The PDK used here is ASAP7 with modified .lib files: the timing, capacitance and power values were changed, while the .lef, .gds and wire RC files are unchanged. All results below are for the modified .lib, and differ from what the original PDK gives.

===== src/rtl/la_pkg.sv =====
// Shared types and helpers for the channel readout arbiter.
package la_pkg;

  localparam int unsigned N_CH_DEF   = 4;
  localparam int unsigned DW_DEF     = 32;
  localparam int unsigned RD_LAT_DEF = 3;

  typedef enum logic [2:0] {
    ST_IDLE    = 3'd0,
    ST_STROBE  = 3'd1,
    ST_WAIT    = 3'd2,
    ST_CAPTURE = 3'd3,
    ST_OUT     = 3'd4
  } state_e;

  function automatic int unsigned clog2(input int unsigned v);
    int unsigned r;
    r = 0;
    while (r < 32 && (64'd1 << r) < 64'(v)) r++;
    return r;
  endfunction

endpackage


===== src/rtl/channel_readout_arbiter_if.sv =====
// Channel-side read handshake and host-side valid/ready stream of the readout arbiter.
interface channel_readout_arbiter_if
  import la_pkg::*;
#(
  parameter int unsigned N_CH = N_CH_DEF,
  parameter int unsigned CH_W = clog2(N_CH),
  parameter int unsigned DW   = DW_DEF
);
  logic [N_CH-1:0]    ch_available;
  logic [N_CH*DW-1:0] ch_data;
  logic [N_CH-1:0]    ch_read;
  logic               o_valid;
  logic [DW-1:0]      o_data;
  logic [CH_W-1:0]    o_ch;
  logic               i_ready;

  modport master (
    input  ch_available, ch_data, i_ready,
    output ch_read, o_valid, o_data, o_ch
  );

  modport slave (
    output ch_available, ch_data, i_ready,
    input  ch_read, o_valid, o_data, o_ch
  );
endinterface


===== src/rtl/rr_arbiter.sv =====
// Combinational round-robin picker: first requesting channel at or above ptr, wrapping at N_CH.
module rr_arbiter #(
  parameter int unsigned N_CH = 4,
  parameter int unsigned CH_W = 2
) (
  input  logic [N_CH-1:0] req_i,
  input  logic [CH_W-1:0] ptr_i,
  output logic [CH_W-1:0] grant_o,
  output logic            any_req_o
);

  int unsigned idx;

  // ptr_i is always < N_CH, so a single subtract implements the wrap
  always_comb begin
    grant_o   = '0;
    any_req_o = 1'b0;
    idx       = 0;
    for (int unsigned i = 0; i < N_CH; i++) begin
      idx = 32'(ptr_i) + i;
      if (idx >= N_CH) idx = idx - N_CH;
      if (!any_req_o && req_i[CH_W'(idx)]) begin
        grant_o   = CH_W'(idx);
        any_req_o = 1'b1;
      end
    end
  end

endmodule


===== src/rtl/channel_readout_arbiter.sv =====
// Round-robin readout of N_CH channel FIFOs onto one valid/ready word stream tagged with channel index.
module channel_readout_arbiter
  import la_pkg::*;
#(
  parameter int unsigned N_CH   = N_CH_DEF,
  parameter int unsigned CH_W   = clog2(N_CH),
  parameter int unsigned DW     = DW_DEF,
  parameter int unsigned RD_LAT = RD_LAT_DEF
) (
  input  logic i_clk,
  input  logic _mrst,
  input  logic i_enable,
  output logic o_busy,
  channel_readout_arbiter_if.master bus
);

  localparam int unsigned CNT_W = (RD_LAT > 2) ? clog2(RD_LAT) : 1;

  state_e            state_q, state_d;
  logic [CH_W-1:0]   grant_q, grant_d;
  logic [CH_W-1:0]   ptr_q, ptr_d;
  logic [CNT_W-1:0]  cnt_q, cnt_d;
  logic [N_CH-1:0]   ch_read_q, ch_read_d;
  logic              o_valid_q, o_valid_d;
  logic [DW-1:0]     o_data_q, o_data_d;
  logic [CH_W-1:0]   o_ch_q, o_ch_d;
  logic              busy_q, busy_d;
  logic [CH_W-1:0]   rr_grant;
  logic              rr_any;
  logic [DW-1:0]     sel_data;
  logic [CH_W-1:0]   grant_inc;

  rr_arbiter #(.N_CH(N_CH), .CH_W(CH_W)) u_rr (
    .req_i     (bus.ch_available),
    .ptr_i     (ptr_q),
    .grant_o   (rr_grant),
    .any_req_o (rr_any)
  );

  // Word of the granted channel
  always_comb begin
    sel_data = '0;
    for (int unsigned k = 0; k < N_CH; k++) begin
      if (grant_q == CH_W'(k)) sel_data = bus.ch_data[k*DW +: DW];
    end
  end

  assign grant_inc = (grant_q == CH_W'(N_CH - 1)) ? '0 : grant_q + CH_W'(1);

  always_comb begin
    state_d   = state_q;
    grant_d   = grant_q;
    ptr_d     = ptr_q;
    cnt_d     = cnt_q;
    ch_read_d = '0;
    o_valid_d = o_valid_q;
    o_data_d  = o_data_q;
    o_ch_d    = o_ch_q;

    case (state_q)
      ST_IDLE: begin
        if (i_enable && rr_any) begin
          grant_d             = rr_grant;
          ch_read_d[rr_grant] = 1'b1;
          state_d             = ST_STROBE;
        end
      end
      ST_STROBE: begin
        cnt_d   = CNT_W'(RD_LAT - 1);
        state_d = ST_WAIT;
      end
      ST_WAIT: begin
        if (cnt_q == '0) state_d = ST_CAPTURE;
        else             cnt_d   = cnt_q - CNT_W'(1);
      end
      ST_CAPTURE: begin
        o_data_d  = sel_data;
        o_ch_d    = grant_q;
        o_valid_d = 1'b1;
        state_d   = ST_OUT;
      end
      ST_OUT: begin
        if (bus.i_ready) begin
          o_valid_d = 1'b0;
          ptr_d     = grant_inc;
          state_d   = ST_IDLE;
        end
      end
      default: state_d = ST_IDLE;
    endcase

    busy_d = (state_d != ST_IDLE);
  end

  always_ff @(posedge i_clk or negedge _mrst) begin
    if (!_mrst) begin
      state_q   <= ST_IDLE;
      grant_q   <= '0;
      ptr_q     <= '0;
      cnt_q     <= '0;
      ch_read_q <= '0;
      o_valid_q <= 1'b0;
      o_data_q  <= '0;
      o_ch_q    <= '0;
      busy_q    <= 1'b0;
    end else begin
      state_q   <= state_d;
      grant_q   <= grant_d;
      ptr_q     <= ptr_d;
      cnt_q     <= cnt_d;
      ch_read_q <= ch_read_d;
      o_valid_q <= o_valid_d;
      o_data_q  <= o_data_d;
      o_ch_q    <= o_ch_d;
      busy_q    <= busy_d;
    end
  end

  assign bus.ch_read = ch_read_q;
  assign bus.o_valid = o_valid_q;
  assign bus.o_data  = o_data_q;
  assign bus.o_ch    = o_ch_q;
  assign o_busy      = busy_q;

endmodule


===== src/flat_wrapper.sv =====
// flat-port wrapper written by rule: the top's interface ports become plain ports
module channel_readout_arbiter_flat import la_pkg::*;
#(
  parameter int unsigned N_CH   = N_CH_DEF,
  parameter int unsigned CH_W   = clog2(N_CH),
  parameter int unsigned DW     = DW_DEF,
  parameter int unsigned RD_LAT = RD_LAT_DEF
)
  (i_clk, _mrst, i_enable, o_busy, bus_ch_available, bus_ch_data, bus_i_ready, bus_ch_read, bus_o_valid, bus_o_data, bus_o_ch);
  channel_readout_arbiter_if #(.N_CH(N_CH), .CH_W(CH_W), .DW(DW)) bus_i ();
  input  logic i_clk;
  input  logic _mrst;
  input  logic i_enable;
  output logic o_busy;
  input wire logic [$bits(bus_i.ch_available)-1:0] bus_ch_available;
  input wire logic [$bits(bus_i.ch_data)-1:0] bus_ch_data;
  input wire logic [$bits(bus_i.i_ready)-1:0] bus_i_ready;
  output wire logic [$bits(bus_i.ch_read)-1:0] bus_ch_read;
  output wire logic [$bits(bus_i.o_valid)-1:0] bus_o_valid;
  output wire logic [$bits(bus_i.o_data)-1:0] bus_o_data;
  output wire logic [$bits(bus_i.o_ch)-1:0] bus_o_ch;
  assign bus_i.ch_available = bus_ch_available;
  assign bus_i.ch_data = bus_ch_data;
  assign bus_i.i_ready = bus_i_ready;
  assign bus_ch_read = bus_i.ch_read;
  assign bus_o_valid = bus_i.o_valid;
  assign bus_o_data = bus_i.o_data;
  assign bus_o_ch = bus_i.o_ch;
  channel_readout_arbiter #(.N_CH(N_CH), .CH_W(CH_W), .DW(DW), .RD_LAT(RD_LAT)) u_core (.i_clk(i_clk), ._mrst(_mrst), .i_enable(i_enable), .o_busy(o_busy), .bus(bus_i));
endmodule

===== config.mk =====
export PLATFORM = asap7
export DESIGN_NAME = channel_readout_arbiter_flat
export DESIGN_NICKNAME = d
export VERILOG_FILES = /design/src/rtl/la_pkg.sv /design/src/rtl/channel_readout_arbiter_if.sv /design/src/rtl/rr_arbiter.sv /design/src/rtl/channel_readout_arbiter.sv /design/src/flat_wrapper.sv
export SDC_FILE = /design/constraint.sdc
export NUM_CORES = 1
export LEC_CHECK = 0
export ABC_AREA = 1
export BC_NLDM_LIB_FILES = /design/modified/asap7sc7p5t_AO_RVT_FF_nldm_211120.lib /design/modified/asap7sc7p5t_INVBUF_RVT_FF_nldm_220122.lib /design/modified/asap7sc7p5t_OA_RVT_FF_nldm_211120.lib /design/modified/asap7sc7p5t_SIMPLE_RVT_FF_nldm_211120.lib /design/modified/asap7sc7p5t_SEQ_RVT_FF_nldm_220123.lib
export BUFFER_PORTS_ARGS = -buffer_cell BUFx2_ASAP7_75t_R
export CAP_MARGIN = 10
export CORE_UTILIZATION = 45
export CORNER = BC
export DETAILED_ROUTE_END_ITERATION = 7
export PLACE_DENSITY_LB_ADDON = 0.05
export SYNTH_ARGS = -nofsm -noshare
export SYNTH_HDL_FRONTEND = slang
export SYNTH_SLANG_ARGS = --single-unit

===== constraint.sdc =====
# times in ps, capacitances in fF
create_clock -name i_clk -period 180 [get_ports i_clk]
set_input_delay 18 -clock i_clk [delete_from_list [all_inputs] [get_ports i_clk]]
set_output_delay 18 -clock i_clk [all_outputs]
set_load 10 [all_outputs]

===== asap7_excerpts/config.mk =====
# Excerpt of asap7/config.mk
# A value set with ?= is a default, which the design's own settings replace.
export DONT_USE_CELLS          = *x1p*_ASAP7* *xp*_ASAP7*
export DONT_USE_CELLS          += SDF* ICG*
export MIN_ROUTING_LAYER       ?= M2
export MIN_CLK_ROUTING_LAYER   ?= M4
export MAX_ROUTING_LAYER       ?= M7

===== asap7_excerpts/tech.lef =====
# Excerpt of asap7/lef/asap7_tech_1x_201209.lef
LAYER M2
  TYPE ROUTING ;
  DIRECTION HORIZONTAL ;
  WIDTH 0.018 ;
  PITCH 0.045 0.036 ;
END M2
LAYER M3
  TYPE ROUTING ;
  DIRECTION VERTICAL ;
  PITCH 0.036 ;
  WIDTH 0.018 ;
END M3
LAYER M4
  TYPE ROUTING ;
  DIRECTION HORIZONTAL ;
  PITCH 0.048 ;
  WIDTH 0.024 ;
END M4
LAYER M5
  TYPE ROUTING ;
  DIRECTION VERTICAL ;
  PITCH 0.048 ;
  WIDTH 0.024 ;
END M5
LAYER M6
  TYPE ROUTING ;
  DIRECTION HORIZONTAL ;
  PITCH 0.064 ;
  WIDTH 0.032 ;
END M6
LAYER M7
  TYPE ROUTING ;
  DIRECTION VERTICAL ;
  PITCH 0.064 ;
  WIDTH 0.032 ;
  TYPE ROUTING ;
  DIRECTION VERTICAL ;
END M7
# Excerpt of asap7/lef/asap7sc7p5t_28_R_1x_220121a.lef
SITE asap7sc7p5t
  CLASS CORE ;
  SIZE 0.054 BY 0.270 ;
END asap7sc7p5t

===== asap7_excerpts/setRC.tcl =====
# Excerpt of asap7/setRC.tcl
# kohm/um and fF/um, for estimates until the routed wires are extracted.
set_layer_rc -layer M2 -resistance 4.62311E-02 -capacitance 1.84542E-01
set_layer_rc -layer M3 -resistance 3.63251E-02 -capacitance 1.53955E-01
set_layer_rc -layer M4 -resistance 2.03083E-02 -capacitance 1.89434E-01
set_layer_rc -layer M5 -resistance 1.93005E-02 -capacitance 1.71593E-01
set_layer_rc -layer M6 -resistance 1.18619E-02 -capacitance 1.76146E-01
set_layer_rc -layer M7 -resistance 1.25311E-02 -capacitance 1.47030E-01
set_wire_rc -signal -resistance 3.23151E-02 -capacitance 1.73323E-01
set_wire_rc -clock -resistance 5.13971E-02 -capacitance 1.44549E-01

===== asap7_excerpts/modified/cells.lib =====
/* modified .lib: these are not the original PDK's values */
/* An excerpt, not the whole library; the values are the modified ones that the flow read. It holds,
   for a selection of cell families, the type with the most instances after synthesis. It also
   covers part of the worst setup path after layout. Some of that path's arcs have their delay
   table, with only the index points near the path's slews and loads. Of an arc's conditions, only
   those that set its delay on the path are kept. Further tables are examples, with their first few
   index points only. All files have the units and conditions of the first. Everything else is left
   out. */
/* /design/modified/asap7sc7p5t_AO_RVT_FF_nldm_211120.lib (modified) */
library (asap7sc7p5t_AO_RVT_FF_nldm_211120) {
  delay_model : table_lookup;
  capacitive_load_unit (1,ff);
  leakage_power_unit : "1pW";
  time_unit : "1ps";
  voltage_unit : "1V";
  nom_voltage : 0.77;
  lu_table_template (delay_template_7x7_x1) {
    variable_1 : input_net_transition;
    variable_2 : total_output_net_capacitance;
  }
  power_lut_template (power_template_7x7_x1) {
    variable_1 : input_transition_time;
    variable_2 : total_output_net_capacitance;
  }
  cell (AO21x1_ASAP7_75t_R) {
    area : 0.08748;
    leakage_power () {
      value : 99.2383;
    }
    pin (Y) {
      direction : output;
      function : "(A1 * A2) + (B)";
      internal_power () {
        related_pin : "B";
        when : "(!A1 * !A2)";
        rise_power (power_template_7x7_x1) {
          index_1 ("5, 10, 20");
          index_2 ("0.72, 1.44");
          values ( \
            "0.0834572, 0.0873834", \
            "0.0794499, 0.0826807", \
            "0.0771036, 0.0800322" \
          );
        }
      }
    }
    pin (A1) {
      direction : input;
      capacitance : 0.719209;
    }
    pin (A2) {
      direction : input;
      capacitance : 0.735641;
    }
    pin (B) {
      direction : input;
      capacitance : 0.735977;
    }
  }
  cell (AOI22x1_ASAP7_75t_R) {
    area : 0.1458;
    pin (Y) {
      direction : output;
      function : "(!A1 * !B1) + (!A1 * !B2) + (!A2 * !B1) + (!A2 * !B2)";
      timing () {
        related_pin : "B1";
        timing_sense : negative_unate;
        timing_type : combinational;
        when : "(!A1 * !A2 * B2)";
        cell_fall (delay_template_7x7_x1) {
          index_1 ("80, 160");
          index_2 ("0.72, 1.44");
          values ( \
            "11.7407, 13.9104", \
            "14.3364, 17.0432" \
          );
        }
      }
    }
    pin (A1) {
      direction : input;
      capacitance : 1.39074;
    }
    pin (A2) {
      direction : input;
      capacitance : 1.54855;
    }
    pin (B1) {
      direction : input;
      capacitance : 1.2797;
    }
    pin (B2) {
      direction : input;
      capacitance : 1.44833;
    }
  }
}
/* /design/modified/asap7sc7p5t_INVBUF_RVT_FF_nldm_220122.lib (modified) */
library (asap7sc7p5t_INVBUF_RVT_FF_nldm_211120) {
  lu_table_template (delay_template_7x7_x1) {
    variable_1 : input_net_transition;
    variable_2 : total_output_net_capacitance;
  }
  power_lut_template (power_template_7x7_x1) {
    variable_1 : input_transition_time;
    variable_2 : total_output_net_capacitance;
  }
  cell (BUFx2_ASAP7_75t_R) {
    area : 0.0729;
    leakage_power () {
      value : 117.421;
    }
    pin (Y) {
      direction : output;
      function : "A";
    }
    pin (A) {
      direction : input;
      capacitance : 0.634746;
    }
  }
  cell (BUFx3_ASAP7_75t_R) {
    area : 0.08748;
    pin (Y) {
      direction : output;
      function : "A";
      timing () {
        related_pin : "A";
        timing_sense : positive_unate;
        timing_type : combinational;
        cell_rise (delay_template_7x7_x1) {
          index_1 ("5, 10, 20");
          index_2 ("23.04, 46.08");
          values ( \
            "21.9184, 35.9895", \
            "22.9463, 37.0153", \
            "24.8027, 38.8823" \
          );
        }
      }
    }
    pin (A) {
      direction : input;
      capacitance : 0.762864;
    }
  }
  cell (INVx1_ASAP7_75t_R) {
    area : 0.04374;
    leakage_power () {
      value : 39.4656;
    }
    pin (Y) {
      direction : output;
      function : "!A";
      internal_power () {
        related_pin : "A";
        rise_power (power_template_7x7_x1) {
          index_1 ("5, 10");
          index_2 ("0.72, 1.44, 2.88");
          values ( \
            "0.131136, 0.135058, 0.138276", \
            "0.126261, 0.128622, 0.131011" \
          );
        }
      }
    }
    pin (A) {
      direction : input;
      capacitance : 0.540136;
    }
  }
  cell (INVx4_ASAP7_75t_R) {
    area : 0.08748;
    pin (Y) {
      direction : output;
      function : "!A";
      timing () {
        related_pin : "A";
        timing_sense : negative_unate;
        timing_type : combinational;
        cell_rise (delay_template_7x7_x1) {
          index_1 ("20, 40, 80");
          index_2 ("2.88, 5.76");
          values ( \
            "5.2713, 7.1563", \
            "6.98557, 9.47583", \
            "9.36281, 12.7638" \
          );
        }
      }
    }
    pin (A) {
      direction : input;
      capacitance : 2.04871;
    }
  }
}
/* /design/modified/asap7sc7p5t_OA_RVT_FF_nldm_211120.lib (modified) */
library (asap7sc7p5t_OA_RVT_FF_nldm_211120) {
  lu_table_template (delay_template_7x7_x1) {
    variable_1 : input_net_transition;
    variable_2 : total_output_net_capacitance;
  }
  cell (OAI21x1_ASAP7_75t_R) {
    area : 0.11664;
    leakage_power () {
      value : 84.2486;
    }
    pin (Y) {
      direction : output;
      function : "(!A1 * !A2) + (!B)";
      timing () {
        related_pin : "A1";
        timing_sense : negative_unate;
        timing_type : combinational;
        cell_rise (delay_template_7x7_x1) {
          index_1 ("5, 10, 20");
          index_2 ("0.72, 1.44");
          values ( \
            "5.10815, 6.39183", \
            "6.11678, 7.38032", \
            "7.80007, 9.36292" \
          );
        }
      }
    }
    pin (A1) {
      direction : input;
      capacitance : 0.978976;
    }
    pin (A2) {
      direction : input;
      capacitance : 0.852347;
    }
    pin (B) {
      direction : input;
      capacitance : 1.08932;
    }
  }
}
/* /design/modified/asap7sc7p5t_SIMPLE_RVT_FF_nldm_211120.lib (modified) */
library (asap7sc7p5t_SIMPLE_RVT_FF_nldm_250407) {
  lu_table_template (delay_template_7x7) {
    variable_1 : input_net_transition;
    variable_2 : total_output_net_capacitance;
  }
  cell (AND3x1_ASAP7_75t_R) {
    area : 0.08748;
    cell_leakage_power : 100.592;
    leakage_power () {
      value : 100.592;
    }
    pin (Y) {
      direction : output;
      function : "(A * B * C)";
      timing () {
        related_pin : "A";
        timing_sense : positive_unate;
        timing_type : combinational;
        cell_rise (delay_template_7x7) {
          index_1 ("5, 10, 20");
          index_2 ("0.72, 1.44, 2.88");
          values ( \
            "10.1017, 11.7435, 14.5469", \
            "10.907, 12.5396, 15.3387", \
            "12.5034, 14.1446, 16.9525" \
          );
        }
      }
    }
    pin (A) {
      direction : input;
      capacitance : 0.666388;
    }
    pin (B) {
      direction : input;
      capacitance : 0.624696;
    }
    pin (C) {
      direction : input;
      capacitance : 0.658325;
    }
  }
  cell (NAND2x1_ASAP7_75t_R) {
    area : 0.08748;
    cell_leakage_power : 100.041;
    leakage_power () {
      value : 100.041;
    }
    pin (Y) {
      direction : output;
      function : "(!A) + (!B)";
      timing () {
        related_pin : "A";
        timing_sense : negative_unate;
        timing_type : combinational;
        cell_rise (delay_template_7x7) {
          index_1 ("5, 10");
          index_2 ("0.72, 1.44, 2.88");
          values ( \
            "8.76308, 11.0256, 15.4237", \
            "10.6152, 12.8913, 17.3193" \
          );
        }
      }
    }
    pin (A) {
      direction : input;
      capacitance : 1.0574;
    }
    pin (B) {
      direction : input;
      capacitance : 1.05894;
    }
  }
  cell (NOR2x1_ASAP7_75t_R) {
    area : 0.08748;
    cell_leakage_power : 42.2031;
    leakage_power () {
      value : 42.2031;
    }
    pin (Y) {
      direction : output;
      function : "(!A * !B)";
      timing () {
        related_pin : "A";
        timing_sense : negative_unate;
        timing_type : combinational;
        cell_rise (delay_template_7x7) {
          index_1 ("5, 10, 20");
          index_2 ("0.72, 1.44");
          values ( \
            "5.35426, 6.84497", \
            "6.316, 7.85429", \
            "7.55503, 9.38909" \
          );
        }
      }
    }
    pin (A) {
      direction : input;
      capacitance : 1.19838;
    }
    pin (B) {
      direction : input;
      capacitance : 1.21461;
    }
  }
  cell (OR2x6_ASAP7_75t_R) {
    area : 0.17496;
    cell_leakage_power : 395.797;
    leakage_power () {
      value : 395.797;
    }
    pin (Y) {
      direction : output;
      function : "(A) + (B)";
      timing () {
        related_pin : "A";
        timing_sense : positive_unate;
        timing_type : combinational;
        cell_rise (delay_template_7x7) {
          index_1 ("5, 10, 20");
          index_2 ("2.88, 5.76");
          values ( \
            "9.28834, 10.4738", \
            "10.2629, 11.4457", \
            "12.1577, 13.3339" \
          );
        }
      }
    }
    pin (A) {
      direction : input;
      capacitance : 1.01279;
    }
    pin (B) {
      direction : input;
      capacitance : 1.00847;
    }
  }
  cell (TIEHIx1_ASAP7_75t_R) {
    area : 0.04374;
    cell_leakage_power : 1.427;
    leakage_power () {
      value : 1.427;
    }
    pin (H) {
      direction : output;
      function : "1";
    }
  }
}
/* /design/modified/asap7sc7p5t_SEQ_RVT_FF_nldm_220123.lib (modified) */
library (asap7sc7p5t_SEQ_RVT_FF_nldm_220123) {
  lu_table_template (delay_template_7x7) {
    variable_1 : input_net_transition;
    variable_2 : total_output_net_capacitance;
  }
  power_lut_template (passive_power_template_7x1) {
    variable_1 : input_transition_time;
  }
  cell (DFFASRHQNx1_ASAP7_75t_R) {
    area : 0.37908;
    leakage_power () {
      value : 209.738;
    }
    pin (QN) {
      direction : output;
      function : "IQN";
      timing () {
        related_pin : "CLK";
        timing_sense : non_unate;
        timing_type : rising_edge;
        cell_fall (delay_template_7x7) {
          index_1 ("10, 20");
          index_2 ("5.76, 11.52");
          values ( \
            "45.7607, 58.0335", \
            "47.9767, 60.2474" \
          );
        }
      }
    }
    pin (CLK) {
      direction : input;
      capacitance : 0.417616;
      internal_power () {
        when : "(!D * !RESETN * !SETN * !QN)";
        rise_power (passive_power_template_7x1) {
          index_1 ("5, 10");
          values ( \
            "0.30774, 0.303287" \
          );
        }
      }
    }
    pin (D) {
      direction : input;
      capacitance : 0.517446;
    }
    pin (RESETN) {
      direction : input;
      capacitance : 0.666414;
    }
    pin (SETN) {
      direction : input;
      capacitance : 0.966502;
    }
    ff (IQN,IQNN) {
      clear : "!SETN";
      clocked_on : "CLK";
      next_state : "!D";
      preset : "!RESETN";
    }
  }
}

(results with the modified .lib)
[Cells and area after synthesis, for the excerpt's cell types]
Instances and area
  INVx1: number 74, area of all instances 3.237 um2
  DFFASRHQNx1: number 49, area of all instances 18.575 um2
  AO21x1: number 39, area of all instances 3.412 um2
  AOI22x1: number 30, area of all instances 4.374 um2
  OAI21x1: number 27, area of all instances 3.149 um2
  AND3x1: number 20, area of all instances 1.750 um2
  NAND2x1: number 19, area of all instances 1.662 um2
  BUFx2: number 17, area of all instances 1.239 um2
  NOR2x1: number 14, area of all instances 1.225 um2
  BUFx3: number 6, area of all instances 0.525 um2
  OR2x6: number 1, area of all instances 0.175 um2
  INVx4: number 1, area of all instances 0.087 um2
  TIEHIx1: number 1, area of all instances 0.044 um2
  types not in the excerpt (15): number 93, area of all instances 11.197 um2
  total: number 391, area of all instances 50.651 um2

[Cell delays on the worst setup path of the routed design]
With extracted wires. A load is pins plus wire; the timer also models wire resistance, so a delay can differ from the table's value at that load.
Start of the path
  kind: register to register
  launch clock arrival: 27.3 ps
Arc by arc
  DFFASRHQNx1: pins CLK -> QN, edges rise -> fall, input wire delay 0.0 ps, input slew 18.0 ps, fanout 6, load capacitance 6.98 fF, cell delay 50.0 ps, output arrival 77.3 ps
  INVx4: pins A -> Y, edges fall -> rise, input wire delay 0.3 ps, input slew 37.8 ps, fanout 2, load capacitance 3.28 fF, cell delay 7.1 ps, output arrival 84.6 ps
  BUFx3: pins A -> Y, edges rise -> rise, input wire delay 0.1 ps, input slew 8.7 ps, fanout 44, load capacitance 43.98 fF, cell delay 17.7 ps, output arrival 102.5 ps
  AOI22x1: pins B1 -> Y, edges rise -> fall, input wire delay 39.9 ps, input slew 133.9 ps, fanout 1, load capacitance 0.90 fF, cell delay 14.1 ps, output arrival 156.5 ps
  AO21x1: pins A1 -> Y, edges fall -> fall, input wire delay 0.1 ps, input slew 22.4 ps, fanout 1, load capacitance 1.50 fF, cell delay 17.4 ps, output arrival 173.9 ps
  AOI22x1: pins A1 -> Y, edges fall -> rise, input wire delay 0.1 ps, input slew 9.2 ps, fanout 1, load capacitance 0.67 fF, cell delay 8.2 ps, output arrival 182.2 ps
End of the path
  arrival time: 182.3 ps
  data required time: 197.7 ps
  path slack: 15.4 ps

(results with the modified .lib)
==> results.json <==
{
  "synth-compound-area-share_pct": 36.3,
  "yosysTopAreaCell": "DFFASRHQNx1",
  "status": "finished, violations left",
  "grt_setup_unrepaired": "no",
  "final_core_util_pct": 63.2,
  "via_count": 4501,
  "cts-resized-gates": 0,
  "synth_top_area_share_pct": 36.7,
  "synth.avg_cell_area_um2": 0.130,
  "p_per_area_nw_per_um2": 45100,
  "cp_slowest_cell": "DFFASRHQNx1",
  "cts_num_sinks": 49,
  "drc": 0,
  "grt_pass1_wl_um": 2090,
  "antennaDiodeCount": 0,
  "period_needed_ps": 165,
  "first_iter_violations": 56,
  "design_area_um2": 68.2,
  "clkTransAtPathRegs_ps": 19,
  "final-hold-violation-count": 1,
  "finalSetupTns_ps": 0,
  "max_stage_delay_ps": 50,
  "grt_usage_pct": 9.93,
  "nNetsFinal": 757,
  "failed_checks": "hold timing",
  "arrival_ps": 182,
  "io_pins": 176,
  "path_buf_inv": 2,
  "wl_per_cell_um": 1.86,
  "clkLatencyLatePin_ps": 29,
  "endpoint_kind": "flop",
  "hold_ws_ps": -1.20,
  "synth-adder-area-share_pct": 0,
  "crit_chain": "INVx4, BUFx3, AOI22x1, AO21x1, AOI22x1",
  "hp-class": "in2async",
  "dieArea_um2": 159,
  "synth_seq_cells": 49,
  "clockBufferDepth": 2,
  "fin_crit_sh_pct": 91.4,
  "synth_comb_area_leader": "compound AO/OA/AOI/OAI gates",
  "area_growth_pct": 34.7,
  "grt_pass1_vias": 4438,
  "path_max_fanout": 44,
  "postCtsSetupRepairBufs": 0,
  "cap_violations": 0,
  "critPathLaunchType": "flop",
  "crit_top_cell": "AOI22x1",
  "overflow": 0,
  "h-tree-depth": 2,
  "path_delay_family": "flip-flops",
  "io_buffer_count": 175,
  "wirelength_um": 1300,
  "ys_types": 28,
  "synth_area_leaders": "DFFASRHQNx1 (37%), AOI22x1 (8.6%), AO21x1 (6.7%)",
  "viasPerCell": 6.45,
  "vdd_ir_drop_max_uv": 18000,
  "dp_hpwl_um": 1000,
  "yosys_warnings": 1,
  "start_util_pct": 46.9,
  "critical_path_class": "reg2reg",
  "setup_viol": 0,
  "ys_seq_area_share_pct": 36.7,
  "crit_required_ps": 198,
  "synth-simple-area-share_pct": 15.2,
  "tightest_slew_ps": 134,
  "finClkSkew_ps": 3.15,
  "syn_inst": 391,
  "drive_above_1_share_pct": 38.3,
  "slew_viol_final": 0,
  "fp.dieH_um": 12.6,
  "rows": 38,
  "maxSlewHeadroom_pct": 58.1,
  "cts_tree": "built",
  "place_congestion": 0.535,
  "clockRootBuffer": "BUFx2",
  "grt_max_degree": 50,
  "coreArea_um2": 108,
  "p_leak_uw": 0.0403,
  "synthesis.area_um2": 50.7,
  "clock.fmax_ghz": 6.08,
  "cts_buffers": 5,
  "postRouteAntennaNets": 0,
  "dr.pass1.iters": 4,
  "dpl-instance-area_um2": 66.6,
  "dieWidth_um": 12.6,
  "yosys.area_share.xor_xnor_pct": 0
}
==> worst register-to-register path, stage delays in order (launching register included) <==
cell and delay, ps:
DFFASRHQNx1 50, INVx4 7, BUFx3 18, AOI22x1 54
AO21x1 17, AOI22x1 8
==> per-layer routing <==
metal  share of wire (%)  track usage (%)  vias up  routed length (um)
M7                     0                0        -                   0
M6                     0                0        0                   0
M5                   8.1             5.37        0                 106
M4                    10             2.96      101                 130
M3                    45             18.1      312                 586
M2                    37             22.8     2357                 478
M1                     -                -     1731                   -
==> registers in the layout (all words and copies together) (netlist names), 2 cells and up <==
register and flops:
u_core.grant_q 2, u_core.state_q 3, u_core.bus.ch_read 4, u_core.bus.o_ch 2, u_core.ptr_q 2, u_core.bus.o_data 32
u_core.cnt_q 2
==> through the flow <==
| step | instances | power, uW | setup slack (ps) |
|---|---|---|---|
| 2_1_floorplan | 439 | 2620 | 49.0 |
| 3_3_place_gp | 674 | 2920 | 41.1 |
| 5_1_grt | 698 | 3190 | 21.1 |
| 6_report | 698 | 3080 | 15.4 |
| 3_5_place_dp | 674 | 2930 | 38.8 |
| 4_1_cts | 697 | 3080 | 36.6 |
==> report_power, final <==
| part | switching, uW | leakage, uW | internal [uW] |
|---|---|---|---|
| sequential | 147 | 0.00621 | 627 |
| clock | 117 | 0.000353 | 28.2 |
| combinational | 1510 | 0.0337 | 654 |
==> area by class of cell <==
type,instances,area (um2)
clock buffer,5,0.365
sequential,49,18.6
clock inverter,3,0.131
multi-input combinational,234,26.1
fill,673,39.8
timing repair buffer,202,15.1
inverter,80,3.65
tie,49,2.14
tap,76,2.22
==> what timing repair did <==
item,in CTS,in global routing
hold buffers,15,1
endpoints found under the setup margin,0,0
endpoints found under the hold margin,15,1
==> kinds of logic after synthesis <==
family                 Yosys count
DFF                             49
buffers and inverters          107
other                            1
and+or+nand+nor                 81
AOI/OAI and AO/OA              153
==> Yosys cell counts <==
master	instances
AOI22x1	30
OA21x2	3
NOR2x1	14
OR5x1	1
INVx3	2
OR2x6	1
AO21x1	39
TIEHIx1	1
OAI22x1	20
AND2x2	13
AND3x1	20
OA22x2	1
INVx1	74
AO22x1	17
BUFx3	6
DFFASRHQNx1	49
AOI21x1	16
BUFx2	17
BUFx4f	2
AND2x4	4
INVx2	3
NOR2x2	3
NAND2x1	19
AND4x1	5
OR4x1	1
INVx4	1
BUFx6f	2
OAI21x1	27
==> layout by cell type, fill, tap and decap left out <==
| master | instances |
|---|---|
| NAND2x1 | 19 |
| OA21x2 | 3 |
| AO21x1 | 39 |
| INVx4 | 1 |
| OAI21x1 | 27 |
| OR4x1 | 1 |
| AOI21x1 | 16 |
| AND4x1 | 5 |
| BUFx6f | 3 |
| NOR2x1 | 14 |
| INVx3 | 2 |
| AO22x1 | 17 |
| AND3x1 | 20 |
| NOR2x2 | 3 |
| INVx2 | 3 |
| OR5x1 | 1 |
| TIEHIx1 | 49 |
| INVx1 | 77 |
| AOI22x1 | 30 |
| OR2x6 | 1 |
| DFFASRHQNx1 | 49 |
| BUFx2 | 196 |
| OA22x2 | 1 |
| AND2x2 | 13 |
| AND2x4 | 4 |
| OAI22x1 | 20 |
| BUFx3 | 8 |
==> path summary, 6_finish.rpt <==
| kind | from | to | slack, ps | depth (start not counted) |
|---|---|---|---|---|
| max in group asynchronous | _mrst | u_core.ptr_q[0] | 149 | 1 |
| max reg2reg | u_core.grant_q[0] | u_core.bus.o_data[9] | 15 | 5 |
| min | _mrst | u_core.bus.o_data[3] | -1 | 1 |
| min reg2reg | u_core.bus.o_data[26] | u_core.bus.o_data[26] | 28 | 1 |
| min in group i_clk | bus_ch_data[109] | u_core.bus.o_data[13] | 2 | 4 |
| max | u_core.grant_q[0] | u_core.bus.o_data[9] | 15 | 5 |
(Power assumes the default switching activity.)
